$ cat src/rtl/gray_step_decoder_pkg.sv
// Shared types and constants for the Gray-code step decoder.
// GRAY_SYNC_EN selects the synchronised-input variant (longer warm-up).
package gray_step_pkg;

  localparam int CODE_W = 3;

  localparam logic [CODE_W-1:0] DIFF_NONE = 3'd0;
  localparam logic [CODE_W-1:0] DIFF_UP   = 3'd1;
  localparam logic [CODE_W-1:0] DIFF_DN   = 3'd7;

  typedef enum logic [1:0] {
    UNLOCKED = 2'd0,
    LOCKED   = 2'd1,
    ERROR    = 2'd2
  } state_t;

  // Warm-up must cover every input register stage before the first compare
`ifdef GRAY_SYNC_EN
  localparam int UNLOCK_CYC = 3;
`else
  localparam int UNLOCK_CYC = 1;
`endif

  localparam logic [1:0] UNLOCK_LAST = 2'(UNLOCK_CYC - 1);

endpackage

$ cat src/rtl/gray_step_decoder_if.sv
// Bundle between the Gray-code source side and the step decoder.
// master drives the code and clear; slave (the decoder) returns the status.
interface gray_step_decoder_if #(
  parameter int POS_W = 8
);

  logic             clear;
  logic [2:0]       gray_in;
  logic [2:0]       code_bin;
  logic [POS_W-1:0] pos;
  logic             step_up;
  logic             step_dn;
  logic             err;
  logic             err_sticky;
  logic             locked;

  modport master (
    output clear,
    output gray_in,
    input  code_bin,
    input  pos,
    input  step_up,
    input  step_dn,
    input  err,
    input  err_sticky,
    input  locked
  );

  modport slave (
    input  clear,
    input  gray_in,
    output code_bin,
    output pos,
    output step_up,
    output step_dn,
    output err,
    output err_sticky,
    output locked
  );

endinterface

$ cat src/rtl/gray_step_decoder_gray_to_bin.sv
// Combinational Gray-to-binary converter: each binary bit is the XOR of
// all Gray bits at or above its position.
module gray_to_bin
  import gray_step_pkg::*;
#(
  parameter int W = CODE_W
) (
  input  logic [W-1:0] gray,
  output logic [W-1:0] bin
);

  // Running XOR from the MSB down
  always_comb begin
    bin        = {W{1'b0}};
    bin[W-1]   = gray[W-1];
    for (int i = W - 2; i >= 0; i--) begin
      bin[i] = bin[i+1] ^ gray[i];
    end
  end

endmodule

$ cat src/rtl/gray_step_decoder.sv
// Gray-code step decoder: classifies each sampled code change as +1/-1/none/illegal
// and tracks a wrapping position. Build option: GRAY_SYNC_EN adds a 2-flop input synchroniser.
module gray_step_decoder
  import gray_step_pkg::*;
#(
  parameter int               POS_W     = 8,
  parameter logic [POS_W-1:0] START_POS = {POS_W{1'b0}}
) (
  input  logic                 clk,
  input  logic                 reset,
  gray_step_decoder_if.slave   bus
);

  localparam logic [POS_W-1:0] POS_ONE = POS_W'(1);

`ifdef GRAY_SYNC_EN
  logic [CODE_W-1:0] sync1_r;
  logic [CODE_W-1:0] sync2_r;
`endif

  logic [CODE_W-1:0] gray_q_r;
  logic [CODE_W-1:0] prev_bin_r;
  logic [CODE_W-1:0] code_bin_r;
  logic [CODE_W-1:0] cur_bin_s;
  logic [CODE_W-1:0] diff_s;
  logic [POS_W-1:0]  pos_r;
  logic [1:0]        unlock_cnt_r;
  logic              step_up_r;
  logic              step_dn_r;
  logic              err_r;
  logic              err_sticky_r;
  logic              locked_r;
  state_t            state_r;

  gray_to_bin #(
    .W (CODE_W)
  ) u_gray_to_bin (
    .gray (gray_q_r),
    .bin  (cur_bin_s)
  );

  // Modulo-8 distance between consecutive samples
  always_comb begin
    diff_s = cur_bin_s - prev_bin_r;
  end

  // Input pipeline, position accumulator, pulse outputs and lock FSM
  always_ff @(posedge clk or negedge reset) begin
    if (!reset) begin
`ifdef GRAY_SYNC_EN
      sync1_r      <= 3'd0;
      sync2_r      <= 3'd0;
`endif
      gray_q_r     <= 3'd0;
      prev_bin_r   <= 3'd0;
      code_bin_r   <= 3'd0;
      pos_r        <= START_POS;
      unlock_cnt_r <= 2'd0;
      step_up_r    <= 1'b0;
      step_dn_r    <= 1'b0;
      err_r        <= 1'b0;
      err_sticky_r <= 1'b0;
      locked_r     <= 1'b0;
      state_r      <= UNLOCKED;
    end else begin
`ifdef GRAY_SYNC_EN
      sync1_r      <= bus.gray_in;
      sync2_r      <= sync1_r;
      gray_q_r     <= sync2_r;
`else
      gray_q_r     <= bus.gray_in;
`endif
      // Sample history keeps tracking through clear so re-lock sees no false step
      prev_bin_r   <= cur_bin_s;
      code_bin_r   <= cur_bin_s;
      step_up_r    <= 1'b0;
      step_dn_r    <= 1'b0;
      err_r        <= 1'b0;

      if (bus.clear) begin
        pos_r        <= START_POS;
        unlock_cnt_r <= 2'd0;
        err_sticky_r <= 1'b0;
        locked_r     <= 1'b0;
        state_r      <= UNLOCKED;
      end else begin
        case (state_r)
          UNLOCKED: begin
            if (unlock_cnt_r == UNLOCK_LAST) begin
              unlock_cnt_r <= 2'd0;
              locked_r     <= 1'b1;
              state_r      <= LOCKED;
            end else begin
              unlock_cnt_r <= unlock_cnt_r + 2'd1;
              locked_r     <= 1'b0;
            end
          end
          LOCKED: begin
            case (diff_s)
              DIFF_NONE: begin
                locked_r <= 1'b1;
              end
              DIFF_UP: begin
                step_up_r <= 1'b1;
                pos_r     <= pos_r + POS_ONE;
                locked_r  <= 1'b1;
              end
              DIFF_DN: begin
                step_dn_r <= 1'b1;
                pos_r     <= pos_r - POS_ONE;
                locked_r  <= 1'b1;
              end
              default: begin
                err_r        <= 1'b1;
                err_sticky_r <= 1'b1;
                locked_r     <= 1'b0;
                state_r      <= ERROR;
              end
            endcase
          end
          ERROR: begin
            locked_r <= 1'b0;
          end
          default: begin
            unlock_cnt_r <= 2'd0;
            locked_r     <= 1'b0;
            state_r      <= UNLOCKED;
          end
        endcase
      end
    end
  end

  assign bus.code_bin   = code_bin_r;
  assign bus.pos        = pos_r;
  assign bus.step_up    = step_up_r;
  assign bus.step_dn    = step_dn_r;
  assign bus.err        = err_r;
  assign bus.err_sticky = err_sticky_r;
  assign bus.locked     = locked_r;

endmodule

$ cat src/flat_wrapper.sv
// flat-port wrapper written by rule: the top's interface ports become plain ports
module gray_step_decoder_flat import gray_step_pkg::*;
#(
  parameter int               POS_W     = 8,
  parameter logic [POS_W-1:0] START_POS = {POS_W{1'b0}}
)
  (clk, reset, bus_clear, bus_gray_in, bus_code_bin, bus_pos, bus_step_up, bus_step_dn, bus_err, bus_err_sticky, bus_locked);
  gray_step_decoder_if #(.POS_W(POS_W)) bus_i ();
  input  logic clk;
  input  logic reset;
  input wire logic [$bits(bus_i.clear)-1:0] bus_clear;
  input wire logic [$bits(bus_i.gray_in)-1:0] bus_gray_in;
  output wire logic [$bits(bus_i.code_bin)-1:0] bus_code_bin;
  output wire logic [$bits(bus_i.pos)-1:0] bus_pos;
  output wire logic [$bits(bus_i.step_up)-1:0] bus_step_up;
  output wire logic [$bits(bus_i.step_dn)-1:0] bus_step_dn;
  output wire logic [$bits(bus_i.err)-1:0] bus_err;
  output wire logic [$bits(bus_i.err_sticky)-1:0] bus_err_sticky;
  output wire logic [$bits(bus_i.locked)-1:0] bus_locked;
  assign bus_i.clear = bus_clear;
  assign bus_i.gray_in = bus_gray_in;
  assign bus_code_bin = bus_i.code_bin;
  assign bus_pos = bus_i.pos;
  assign bus_step_up = bus_i.step_up;
  assign bus_step_dn = bus_i.step_dn;
  assign bus_err = bus_i.err;
  assign bus_err_sticky = bus_i.err_sticky;
  assign bus_locked = bus_i.locked;
  gray_step_decoder #(.POS_W(POS_W), .START_POS(START_POS)) u_core (.clk(clk), .reset(reset), .bus(bus_i));
endmodule
$ cat config.mk
export PLATFORM = ihp-sg13g2
export DESIGN_NAME = gray_step_decoder_flat
export DESIGN_NICKNAME = d
export VERILOG_FILES = /design/src/rtl/gray_step_decoder_pkg.sv /design/src/rtl/gray_step_decoder_if.sv /design/src/rtl/gray_step_decoder_gray_to_bin.sv /design/src/rtl/gray_step_decoder.sv /design/src/flat_wrapper.sv
export SDC_FILE = /design/constraint.sdc
export NUM_CORES = 1
export LEC_CHECK = 0
export BUFFER_PORTS_ARGS = -buffer_cell sg13g2_buf_2
export CAP_MARGIN = 30
export CELL_PAD_IN_SITES_DETAIL_PLACEMENT = 1
export CELL_PAD_IN_SITES_GLOBAL_PLACEMENT = 2
export CORE_UTILIZATION = 34
export DETAILED_ROUTE_END_ITERATION = 8
export HOLD_SLACK_MARGIN = 0.06
export PLACE_DENSITY_LB_ADDON = 0.3
export RECOVER_POWER = 25
export SLEW_MARGIN = 10
export SYNTH_ARGS = -nofsm -noshare
export SYNTH_HDL_FRONTEND = slang
export SYNTH_HIERARCHICAL = 1
export SYNTH_SLANG_ARGS = --single-unit
$ cat constraint.sdc
create_clock -name clk -period 1.4 [get_ports clk]
set_input_delay 0.28 -clock clk [delete_from_list [all_inputs] [get_ports clk]]
set_output_delay 0.28 -clock clk [all_outputs]
set_load 0.02 [all_outputs]
======== After elaboration in Yosys (flattened, before gate mapping) ========
Index checks and enable logic that the tools add are counted.
operators by class
  equality and inequality tests ........... 9
  reduce and logical (&&, ||, !) cells .... 10
  add/subtract/negate cells ............... 4
  divide/modulo/power cells ............... 0
  shifts and indexed selects .............. 0
  magnitude comparators ................... 0
  multiply operators ...................... 0
  bitwise gates (word level) .............. 2
  mux-type cells .......................... 26
operators by type and width
  operator                                                             count
  8-bit two-way mux                                                    2
  8-bit one-hot mux with 2 select lines                                1
  1-bit two-way mux                                                    15
  2-bit two-way mux                                                    5
  8-bit by 1-bit adder with 8-bit output (second input constant)       1
  8-bit by 1-bit subtractor with 8-bit output (second input constant)  1
  2-bit one-hot mux with 3 select lines                                1
  2-bit logical NOT                                                    2
  2-bit by 1-bit != test with 1-bit output (second input constant)     2
  2-bit one-hot mux with 2 select lines                                1
  2-bit AND reduction                                                  2
  3-bit by 1-bit == test with 1-bit output (second input constant)     1
  3-bit == test (second input constant)                                1
  3-bit logical NOT                                                    1
  3-bit by 2-bit != test with 1-bit output (second input constant)     1
  3-bit != test (second input constant)                                1
  3-bit AND reduction                                                  1
  3-bit nonzero test                                                   1
  3-bit OR reduction                                                   1
  3-bit subtractor                                                     1
  2-bit by 1-bit adder with 2-bit output (second input constant)       1
  2-bit by 1-bit == test with 1-bit output (second input constant)     1
  2-bit == test (second input constant)                                1
  2-bit != test (second input constant)                                1
  other kinds (4)                                                      5
word-level totals
  ROM bits ................................ 0
  register bits ........................... 23
  memory bits (writable) .................. 0
  latch bits .............................. 0
  logic and storage cells ................. 61
  memories ................................ 0
  input bits .............................. 6

======== Logic depth before layout (Yosys ltp) ========
Gate-level depths: netlist of the first run.
  depth in word-level cells ............... 8
  gate-level depth with buffers ........... 9
  mapped depth without buffers ............ 8

======== Hierarchy ========
The synthesis of the first run kept the hierarchy.
by module, submodules not included
  module             cells each  seq. area each (um^2)  area an instance (um^2)  times used
  gray_step_decoder  127         1126.7                 2240.7                   1
  gray_to_bin        3           0.0                    36.3                     1

======== Worst setup path after synthesis of the first run ========
No wires, ideal clock.
  kind .................................... register to register
  start point ............................. reg u_core.gray_q_r[2]
  end point ............................... reg u_core.pos_r[6], in the netlist u_core/bus.pos[6]
  cell stages (with the launch flop) ...... 10
  clock period less this slack ............ 1.480 ns
  path buffers ............................ 1
  required time ........................... 1.278 ns
  setup slack ............................. -0.080 ns
  data arrival time ....................... 1.358 ns
  cell sequence ........................... dfrbpq_1 -> xor2_1 -> xor2_1 -> nor2b_2 -> nand2_1 -> a21o_1 -> a21o_1 -> buf_4 -> a21oi_1 -> mux2_1
between the ends
  longest elaborated chain between the ends .. 7
  elaborated cells between the ends (all ways) .. 10
  classes of those cells .................. 1 x add/sub; 2 x eq/ne; 3 x mux; 2 x bitwise; 2 x reduce/logical
ends and longest elaborated chain
  element                                                                    line                                 RTL
  start, declared                                                            gray_step_decoder.sv:21              logic [CODE_W-1:0] gray_q_r;
  start signal, assigned                                                     gray_step_decoder.sv:71              gray_q_r <= bus.gray_in;
  1-bit bitwise XOR (*)                                                      gray_step_decoder_gray_to_bin.sv:17  bin[i] = bin[i+1] ^ gray[i];
  via u_core.cur_bin_s[1]                                                    gray_step_decoder.sv:24              logic [CODE_W-1:0] cur_bin_s;
  1-bit bitwise XOR (*)                                                      gray_step_decoder_gray_to_bin.sv:17
  via u_core.cur_bin_s[0]                                                    gray_step_decoder.sv:24
  3-bit subtractor (*)                                                       gray_step_decoder.sv:44              diff_s = cur_bin_s - prev_bin_r;
  3-bit == test or 3-bit by 1-bit == test with 1-bit output (tied branches)  gray_step_decoder.sv:99              case (diff_s)
  8-bit one-hot mux with 2 select lines                                      gray_step_decoder.sv:99
  8-bit two-way mux                                                          gray_step_decoder.sv:87              case (state_r)
  8-bit two-way mux                                                          gray_step_decoder.sv:80              if (bus.clear) begin
  end signal, assigned                                                       gray_step_decoder.sv:105             pos_r <= pos_r + POS_ONE;
  end signal, assigned                                                       gray_step_decoder.sv:110             pos_r <= pos_r - POS_ONE;
  end, declared                                                              gray_step_decoder.sv:26              logic [POS_W-1:0] pos_r;
Mark *: on every way through the listed nets, which the timed path passes. The rest lies on a longest branch. The select of a mux whose other input is x is not followed.
A chain may end at the register's enable or synchronous reset.

======== Final worst setup path of the first run ========
  start point ............................. reg u_core.gray_q_r[2]
  end point ............................... reg u_core.code_bin_r[1], in the netlist u_core/bus.code_bin[1]
between the ends
  longest elaborated chain between the ends .. 1
ends and longest elaborated chain
  element                  line                                 RTL
  1-bit bitwise XOR        gray_step_decoder_gray_to_bin.sv:17
  via u_core.cur_bin_s[1]  gray_step_decoder.sv:24
  end signal, assigned     gray_step_decoder.sv:75              code_bin_r <= cur_bin_s;
  end, declared            gray_step_decoder.sv:23              logic [CODE_W-1:0] code_bin_r;
The timed path passes the listed nets, and every way through them passes these cells.

==> summary.txt, run 1 <==
Synthesis
  • #FFs+latches synth: 23
  • Post-Synthesis Mean Instance Area: between 15 and 20 um^2
  • Synth Net Count: about 140
  • Top_reg_cell synth: dfrbpq_1
  • Syn Inst Count: 130
  • Post-synth top area share: between 40% and 50%
  • Mapped cell area: about 2300 um^2
  • Sequential fraction of the synthesis area: 49.5%
  • Distinct cells, synth: 29
  • Synth area leader: dfrbpq_1
  • Syn. warnings: 5
  • Top cells by count, synth: dfrbpq_1, a21oi_1, mux2_1, nor2b_1
  • Synth top area cells: dfrbpq_1, mux2_1, a21oi_1
  • Most frequent cell after synthesis: dfrbpq_1

Run status
  • Failing checks: negative setup slack
  • Status: finished, violations left

Placement
  • DP Area: approximately 2600 um^2
  • HPWL after detailed placement: between 3000 and 4000 um
  • Cell count after placement: ~170
  • Port Buffers: 21
  • GP Congestion: roughly 0.47

Die
  • Die width: approximately 120 um
  • Die area: between 10000 and 15000 um^2
  • Core Area: 6440 um^2
  • Die Span Y: roughly 120 um
  • Ports: 22
  • Row cnt: 21
  • Starting Density: between 30% and 40%
  • TAP cells: 0

Route
  • Metal2 wire length: ~2900 um
  • Post-route ant nets: 0
  • Detailed Routing Iterations Pass 1: 4
  • DR WL Metal4: between 15 and 20 um
  • Routed Wire Length: between 4000 and 5000 um
  • Via Count: 1141
  • DRC Markers: 0
  • Metal3 wire length: 1970 um
  • Vias/cell: about 5.7
  • DR WL/cell: 24.6 um
  • Drt initial violations: 55

Critical path
  • CP Class: flop to flop
  • Crit path capture type: flop
  • Crit-path most repeated cell: buf_1
  • Crit-path max FO: 4
  • Worst Setup Start Kind: flop
  • Cells along the critical path: xor2_1, buf_1, buf_1, buf_1, buf_1, buf_1, buf_1, buf_1, buf_1, buf_1, buf_1, buf_1, buf_1, buf_1, buf_1, buf_1, buf_1
  • R2r setup slk: -0.22 ns
  • Worst path arrival time: 1.70 ns
  • Req. time, crit path: between 1 and 1.5 ns
  • Largest stage delay, worst path: about 0.20 ns
  • CP max-delay cell: xor2_1

Power
  • Leakage power: between 200 and 250 nW
  • PwrDens: between 600 and 700 nW/um^2
  • Peak supply drop: around 2.5 mV

Timing
  • Clock skew: 0.00617 ns
  • Max-fanout violation count: 0
  • Max-slew violations: 0
  • RSZ-0062 raised after global routing: yes
  • Final setup viols: 13
  • Worst hold slack: 0.173 ns
  • Maximum clock rate: 619 MHz
  • Final critical-path share of the clock period: 115%
  • Final WS setup: -0.217 ns
  • Headroom to the max-slew limit: between 90% and 100%
  • Final min period: 1.62 ns
  • Final hold violations: 0
  • Measured slew at the worst slew-check pin: 0.224 ns

Global routing
  • Largest net degree at the start of global routing: 9
  • Gr usage total: between 4 and 5%
  • GR Metal2 Demand/Resource: 12.5%
  • First-pass GRT wire length: ~7200 um
  • Vias in the first global route: about 1100
  • Metal4 usage: 0%
  • Initial antenna violation count: 0
  • Metal3 Use GR: 7.28%
  • Layer with the highest usage: Metal2
  • Global route total overflow: 0

Final layout
  • Diode count: 0
  • Area grow syn2layout: 28.2%
  • Design Area, Final: 2920 um^2
  • Share of cells above drive strength 1: 21.9%
  • Final Non-Filler Cells: 201
  • Final nets: ~210

CTS
  • CTS tree: built
  • Hold Buf Count CTS: 0
  • Later-pin clock latency in the skew report: 0.19 ns
  • Sinks on the clock net: 23
  • Deepest clock path buffer count: 2
  • Max H-tree Level: 2
  • Num CTS Buffers: 5
  • Clk slew on worst S/H paths: roughly 0.050 ns
  • Clk root buf: buf_4

Worst hold path
  • Hold Crit Class: input port to flop

Run
  • Max-Cap Viols: 0
worst max-delay path: cells and delay by family, from the launching register on:
family    cells  cell delay, ns
xor+xnor      1            0.20
buf+inv      16            1.11
flops         1            0.19
cells in the final DEF (no fill, tap or decap), types with 5 or more instances in the layout:
| cell type | n |
|---|---|
| buf_1 | 44 |
| buf_2 | 25 |
| dfrbpq_1 | 22 |
| mux2_1 | 9 |
| inv_1 | 7 |
| nor2b_1 | 7 |
| nor2_1 | 7 |
| buf_4 | 6 |
| and2_1 | 6 |
| nor3_1 | 6 |
| a21oi_2 | 6 |
| nand2b_1 | 6 |
| o21ai_1 | 6 |
| or3_1 | 5 |
through the flow:
stage          TNS, ns  util (%)  power, mW  setup WS [ns]
6_report         -1.88      45.3       1.82         -0.217
5_1_grt          -3.98      45.3       1.91         -0.395
4_1_cts         -0.682      43.0       1.79         -0.110
3_5_place_dp    -0.649      41.1       1.50         -0.140
3_3_place_gp    -0.317      41.1       1.49        -0.0907
2_1_floorplan   -0.386         -       1.35        -0.0652
per-layer routing:
layer	vias to the layer above	part of all wire, %
Metal1	624	-
Metal2	513	60
Metal3	4	40
Metal4	0	0.38
Metal5	-	0
layout make-up:
type	instances	area [um^2]
Clock inverter	1	5.44
Fill cell	468	3520
Sequential cell	23	1130
Clock buffer	5	72.6
Inverter	6	32.7
Timing Repair Buffer	70	561
Multi-Input combinational cell	96	1120
timing repair:
item,4_1_cts,5_1_grt
setup buffers,5,21
resized for setup,2,6
pin swaps,4,6
cloned,0,0
setup endpoints to repair,9,14
final timing paths:
check	cells after the start	start	endpoint
worst max-delay path	17	u_core/gray_q_r[2]	u_core/bus.code_bin[1]
worst min register to register	2	u_core/bus.err_sticky	u_core/bus.err_sticky
max in group asynchronous	2	reset	u_core/bus.pos[6]
worst min-delay path	1	bus_gray_in[0]	u_core/gray_q_r[0]
min in group asynchronous	1	reset	u_core/bus.pos[3]
worst max register to register	17	u_core/gray_q_r[2]	u_core/bus.code_bin[1]
report_power, final:
part / internal [mW] / total [mW] / switching, mW
combinational: 0.225 / 0.475 / 0.250
clock: 0.134 / 0.277 / 0.143
sequential: 1.01 / 1.07 / 0.0560
flip-flops by register name (all words and copies together), names as in the netlist:
name and cells:
u_core/bus.pos 8, u_core/bus.code_bin 3, u_core/gray_q_r 3, u_core/state_r 2, u_core/unlock_cnt_r 2, u_core/bus.err 1
u_core/bus.err_sticky 1, u_core/bus.locked 1, u_core/bus.step_dn 1, u_core/bus.step_up 1
cell families after synthesis:
group                  after synthesis  share of synthesized area [%]
AO/OA/AOI/OAI                       24                           11.0
XOR/XNOR                             7                           4.46
buffers and inverters               11                           3.35
flip-flops                          23                           49.5
multiplexers                         9                           7.17
AND/OR/NAND/NOR                     56                           24.5
No activity file was read; power rests on OpenSTA's default activity.
==> run 2: changes to the inputs <==
--- a/config.mk
+++ b/config.mk
@@ -12,7 +12,7 @@
 export CORE_UTILIZATION = 34
 export DETAILED_ROUTE_END_ITERATION = 8
 export HOLD_SLACK_MARGIN = 0.06
-export PLACE_DENSITY_LB_ADDON = 0.3
+export PLACE_DENSITY = 0.82
 export RECOVER_POWER = 25
 export SLEW_MARGIN = 10
 export SYNTH_ARGS = -nofsm -noshare
==> run 2 against run 1 <==
Effect of this change: critical endpoint is now u_core/bus.pos[3]; combinational power increased by 8.0%; global-route usage increased by 0.45 points; utilization increased by 0.56 points; setup slack improved by 0.076 ns; die area unchanged; highest routed layer unchanged; fmax increased by 4.9%; flip-flop and latch count unchanged; largest cell class is now multi-input combinational cells; hold slack improved by 0.0055 ns; power increased by 1.7%; via count increased by 0.35%; sequential power about the same; the run still ends with negative setup slack unresolved.
==> summary.txt, run 2 (synthesized netlist as in run 1, its figures left out) <==
Route
  • Routed Wire Length: 4980 um (+0.85%)
  • DR WL Metal4: 24 um (+26%)
  • Post-route ant nets: 0 (unchanged)
  • Vias/cell: 5.84 (+2.9%)
  • Via Count: 1145 (+0.35%)
  • Metal3 wire length: 1910 um (-3.0%)
  • DRC Markers: 0 (unchanged)
  • Drt initial violations: 70 (+27%)
  • DR WL/cell: 25.4 um (+3.4%)
  • Detailed Routing Iterations Pass 1: 4 (unchanged)
  • Metal2 wire length: 3040 um (+3.3%)

Timing
  • Max-slew violations: 0 (unchanged)
  • Maximum clock rate: 649 MHz (+4.9%)
  • Measured slew at the worst slew-check pin: 0.237 ns (+0.0132 ns)
  • Final critical-path share of the clock period: 110% (-5.4 points)
  • Headroom to the max-slew limit: 90.5% (-0.52 points)
  • Final setup viols: 9 (-4)
  • Final min period: 1.54 ns (-0.0762 ns)
  • Final hold violations: 0 (unchanged)
  • RSZ-0062 raised after global routing: yes
  • Final WS setup: -0.140 ns (+0.0762 ns)
  • Clock skew: 0.00245 ns (-0.00372 ns)
  • Max-fanout violation count: 0 (unchanged)
  • Setup TNS: -0.871 ns (+1.01 ns)

Final layout
  • # fillers: 458 (-2.1%)
  • Multi-input gate area: 1130 um^2 (+1.1%)
  • Share of cells above drive strength 1: 26.5% (+4.6 points)
  • Max reg flops: 8 (unchanged)
  • Reg area: 1130 um^2 (unchanged)
  • Final nets: 203 (-2.4%)
  • Area grow syn2layout: 29.8%
  • Most frequent cells in the layout: buf_1, buf_2, dfrbpq_1
  • Most common cell after layout, fill and taps aside: buf_1
  • Diode count: 0 (unchanged)
  • Util after Layout: 45.9% (+0.56 points)
  • Final Non-Filler Cells: 196 (-2.5%)

CTS
  • Num CTS Buffers: 5 (unchanged)
  • Hold Buf Count CTS: 0 (unchanged)
  • Clk slew on worst S/H paths: 0.04 ns (about the same)
  • CTS tree: built
  • Deepest clock path buffer count: 2 (unchanged)
  • Clk root buf: buf_4
  • Later-pin clock latency in the skew report: 0.19 ns (about the same)
  • Sinks on the clock net: 23 (unchanged)
  • Max H-tree Level: 2 (unchanged)

Critical path
  • Cells along the critical path: xor2_1, xor2_1, buf_2, nand2b_2, nor4_2, a21oi_2, buf_2, nand4_1, a21oi_2, mux2_1
  • Worst Setup Start Kind: flop
  • CP Class: flop to flop
  • Crit-path max FO: 7 (+3)
  • Worst path arrival time: 1.62 ns (-0.08 ns)
  • Worst path bufs/invs: 2 (-14)
  • Req. time, crit path: 1.48 ns (about the same)
  • Worst flop-to-flop path startpoint: u_core/gray_q_r[2]
  • CP top delay family: XOR/XNOR gates
  • Critical Path Start: u_core/gray_q_r[2]
  • Largest stage delay, worst path: 0.19 ns (about the same)
  • Crit path capture type: flop
  • CP max-delay cell: dfrbpq_2

Die
  • Die area: 13700 um^2 (unchanged)
  • TAP cells: 0 (unchanged)
  • Core Area: 6440 um^2 (unchanged)
  • Row cnt: 21 (unchanged)
  • Die width: 117 um (unchanged)
  • Ports: 22 (unchanged)
  • Die Span Y: 117 um (unchanged)
  • Starting Density: 35.4% (unchanged)

Placement
  • GP Congestion: 0.469 (+0.39%)
  • Setup WS pre-CTS: -0.155 ns (-0.0148 ns)
  • HPWL after detailed placement: 3590 um (+3.5%)
  • Port Buffers: 21 (unchanged)
  • Cell count after placement: 175 (+1.7%)

Power
  • Peak supply drop: 5.18 mV (+110%)
  • Leakage power: 214 nW (+1.0%)
  • Pwr Total: 1.85 mW (+1.7%)
  • PwrDens: 626 nW/um^2 (+0.44%)

Global routing
  • Gr usage total: 5.21% (+0.45 points)
  • Global route total overflow: 0 (unchanged)
  • Largest net degree at the start of global routing: 9 (unchanged)
  • Initial antenna violation count: 0 (unchanged)
  • Vias in the first global route: 1201 (+6.2%)
  • First-pass GRT wire length: 7880 um (+9.3%)

Worst hold path
  • Hold Crit Class: input port to flop
  • Min-delay src: bus_gray_in[2]

Run
  • Max-Cap Viols: 0 (unchanged)

Run status
  • Failing checks: negative setup slack
  • Status: finished, violations left
==> run 2: stage by stage <==
stage	cell area, um^2	hold slack (ns)
final	2960	0.178
after global routing	2960	0.162
after CTS	2850	0.171
after detailed placement	2700	0.318
after global placement	2700	0.289
after floorplan	2300	0.279
==> run 2: metal layers <==
metal | track usage, % | part of all wire (%) | vias to the layer above
Metal1 | - | - | 612
Metal2 | 15.1 | 61 | 523
Metal3 | 6.89 | 38 | 10
Metal4 | 0 | 0.48 | 0
Metal5 | 0 | 0 | -
==> run 2: where the power goes <==
part           switching (mW)  internal, mW
Combinational           0.262         0.251
Sequential             0.0524          1.01
Clock                   0.139         0.134
Total                   0.453          1.40
==> run 2: area by class of cell <==
cell class | count | area share, %
Inverter | 6 | 1.10
Clock inverter | 1 | 0.184
Timing Repair Buffer | 65 | 19.8
Sequential cell | 23 | 38.2
Multi-Input combinational cell | 96 | 38.3
Clock buffer | 5 | 2.46
==> run 2: worst reg2reg max path, stage delays in order (launching register included) <==
cell and delay, ns:
dfrbpq_2 0.19, xor2_1 0.14, xor2_1 0.17, buf_2 0.12, nand2b_2 0.10, nor4_2 0.05, a21oi_2 0.15, buf_2 0.13
nand4_1 0.13, a21oi_2 0.09, mux2_1 0.16
==> run 2: repair_timing <==
item | 4_1_cts | 5_1_grt
resized for setup | 4 | 13
pin swaps | 6 | 6
endpoints found under the setup margin | 11 | 11
setup buffers | 8 | 7
==> run 2: path summary, 6_finish.rpt <==
kind / slack, ns / to / cells after the start
setup / recovery: -0.14 / u_core/bus.pos[3] / 10
hold / removal: 0.18 / u_core/gray_q_r[2] / 1
setup reg to reg: -0.14 / u_core/bus.pos[3] / 10
hold reg to reg: 0.32 / u_core/bus.err_sticky / 2
max in group asynchronous: 0.69 / u_core/bus.locked / 2
min in group asynchronous: 0.41 / u_core/bus.code_bin[1] / 1
==> run 3: changes to the inputs <==
--- a/config.mk
+++ b/config.mk
@@ -14,6 +14,7 @@
 export HOLD_SLACK_MARGIN = 0.06
 export PLACE_DENSITY = 0.82
 export RECOVER_POWER = 25
+export REMOVE_ABC_BUFFERS = 1
 export SLEW_MARGIN = 10
 export SYNTH_ARGS = -nofsm -noshare
 export SYNTH_HDL_FRONTEND = slang
==> run 3 against run 2 <==
Effect of this change: the flow still finishes with violations (negative setup slack); combinational power down 12%; final cell count down 1.0%; global-route usage down 0.43 points; non-clock buffer count down 2; clock power up 1%; critical path type unchanged.
==> summary.txt, run 3 (synthesized netlist as in run 1, its figures left out) <==
Critical path
  • Largest stage delay, worst path: 0.19 ns (about the same)
  • Crit path capture type: flop
  • CP top delay family: buffers and inverters
  • Worst path bufs/invs: 3 (+1)
  • Req. time, crit path: 1.47 ns (about the same)
  • Worst path arrival time: 1.58 ns (-0.04 ns)
  • CP max-delay cell: dfrbpq_1
  • Crit-path most repeated cell: buf_1
  • Worst Setup Start Kind: flop
  • Cells along the critical path: xor2_1, buf_1, nor2b_2, buf_1, nor4_2, a21oi_2, buf_1, mux2_1, or3_1, a21oi_1
  • CP Class: flop to flop
  • Crit-path max FO: 7 (unchanged)

Die
  • Die Span Y: 117 um (unchanged)
  • Ports: 22 (unchanged)
  • Die area: 13700 um^2 (unchanged)
  • Die width: 117 um (unchanged)
  • Starting Density: 35.4% (unchanged)
  • TAP cells: 0 (unchanged)
  • Core Area: 6440 um^2 (unchanged)
  • Row cnt: 21 (unchanged)

Run status
  • Status: finished, violations left
  • Failing checks: negative setup slack

Final layout
  • Max reg flops: 8 (unchanged)
  • Final Non-Filler Cells: 194 (-1.0%)
  • # fillers: 463 (+1.1%)
  • Util after Layout: 44.1% (-1.8 points)
  • Diode count: 0 (unchanged)
  • Most common cell after layout, fill and taps aside: buf_1
  • Final nets: 201 (-0.99%)
  • Most frequent cells in the layout: buf_1, buf_2, dfrbpq_1
  • Design Area, Final: 2840 um^2 (-3.9%)
  • Area grow syn2layout: 24.7%
  • Share of cells above drive strength 1: 20.1% (-6.4 points)

Timing
  • Clock skew: 0.00666 ns (+0.00420 ns)
  • Worst hold slack: 0.176 ns (-0.00200 ns)
  • Max-slew violations: 0 (unchanged)
  • Setup TNS: -0.635 ns (+0.235 ns)
  • Max-fanout violation count: 0 (unchanged)
  • Maximum clock rate: 663 MHz (+2.2%)
  • Final hold violations: 0 (unchanged)
  • Headroom to the max-slew limit: 91.0% (+0.47 points)
  • Measured slew at the worst slew-check pin: 0.226 ns (-0.0117 ns)
  • RSZ-0062 raised after global routing: yes
  • Final min period: 1.51 ns (-0.0329 ns)
  • Final WS setup: -0.107 ns (+0.0329 ns)
  • Final setup viols: 9 (unchanged)
  • Final critical-path share of the clock period: 108% (-2.3 points)

Global routing
  • Gr usage total: 4.78% (-0.43 points)
  • Layer with the highest usage: Metal2
  • Metal3 Use GR: 7.18% (+0.28 points)
  • First-pass GRT wire length: 7310 um (-7.3%)
  • Largest net degree at the start of global routing: 9 (unchanged)
  • Metal4 usage: 0% (unchanged)
  • Global route total overflow: 0 (unchanged)
  • Vias in the first global route: 1169 (-2.7%)
  • GR Metal2 Demand/Resource: 12.7% (-2.4 points)
  • Initial antenna violation count: 0 (unchanged)

Power
  • Peak supply drop: 3.52 mV (-32%)
  • Pwr Total: 1.79 mW (-3.1%)
  • Leakage power: 219 nW (+2.3%)
  • PwrDens: 632 nW/um^2 (+0.84%)

Route
  • Detailed Routing Iterations Pass 1: 4 (unchanged)
  • Drt initial violations: 74 (+5.7%)
  • DRC Markers: 0 (unchanged)
  • Post-route ant nets: 0 (unchanged)
  • Vias/cell: 5.89 (+0.85%)
  • Routed Wire Length: 4580 um (-7.9%)
  • DR WL Metal4: 142 um (+490%)
  • Metal3 wire length: 1810 um (-5.1%)
  • Metal2 wire length: 2630 um (-14%)
  • Via Count: 1143 (-0.17%)
  • DR WL/cell: 23.6 um (-7.0%)

Run
  • Max-Cap Viols: 0 (unchanged)

Worst hold path
  • Hold Crit Class: input port to flop

Placement
  • Setup WS pre-CTS: -0.115 ns (+0.0401 ns)
  • HPWL after detailed placement: 3450 um (-4.1%)
  • Cell count after placement: 175 (unchanged)
  • DP Area: 2650 um^2 (-2.0%)
  • Port Buffers: 21 (unchanged)
  • GP Congestion: 0.481 (+2.6%)

CTS
  • Clk root buf: buf_4
  • Num CTS Buffers: 5 (unchanged)
  • Later-pin clock latency in the skew report: 0.19 ns (about the same)
  • Max H-tree Level: 2 (unchanged)
  • CTS tree: built
  • Deepest clock path buffer count: 2 (unchanged)
  • Hold Buf Count CTS: 0 (unchanged)
  • Sinks on the clock net: 23 (unchanged)
  • Clk slew on worst S/H paths: 0.05 ns (about the same)
## run 3: changes by cell type in the layout (fill, tap and decap cells not counted), sizes merged
cell	change
buf	-2
## run 3: worst reg2reg max path, delay by kind of cell, from the launching register on
kind,cells,stage delay (ns)
mux,1,0.18
xor+xnor,1,0.14
flops,1,0.19
buf+inv,3,0.34
compound gates,2,0.21
simple gates,3,0.34
## run 3: repair_timing
action                                  CTS  global route
resized for setup                         3             3
endpoints found under the setup margin   11            13
pin swaps                                10             5
setup buffers                             9             6
## run 3: final cells by class
cell class | instances | area (um^2) | share of cell area (%)
flip-flops and latches | 23 | 1130 | 39.7
multi-input cells | 96 | 1090 | 38.4
repair buffers | 63 | 512 | 18.0
clock buffers | 5 | 72.6 | 2.56
inverters | 6 | 32.7 | 1.15
clock inverters | 1 | 5.44 | 0.192
## run 3: path summary, 6_finish.rpt
kind | slack, ns | from | cells after the start | to
max | -0.11 | u_core/gray_q_r[2] | 10 | u_core/bus.pos[4]
min | 0.18 | bus_gray_in[2] | 1 | u_core/gray_q_r[2]
max reg2reg | -0.11 | u_core/gray_q_r[2] | 10 | u_core/bus.pos[4]
min reg2reg | 0.31 | u_core/bus.err_sticky | 2 | u_core/bus.err_sticky
max in group asynchronous | 0.67 | reset | 2 | u_core/unlock_cnt_r[0]
min in group asynchronous | 0.43 | reset | 1 | u_core/bus.code_bin[0]
## run 3: power breakdown
part           total, mW  internal, mW  switching [mW]
Clock              0.276         0.134           0.142
Combinational      0.451         0.218           0.232
Sequential          1.07          1.01          0.0547
Total               1.79          1.36           0.429
## run 3: layer usage
metal | part of all wire [%] | up-vias
Metal1 | - | 607
Metal3 | 40 | 26
Metal5 | 0 | -
Metal2 | 57 | 510
Metal4 | 3.1 | 0
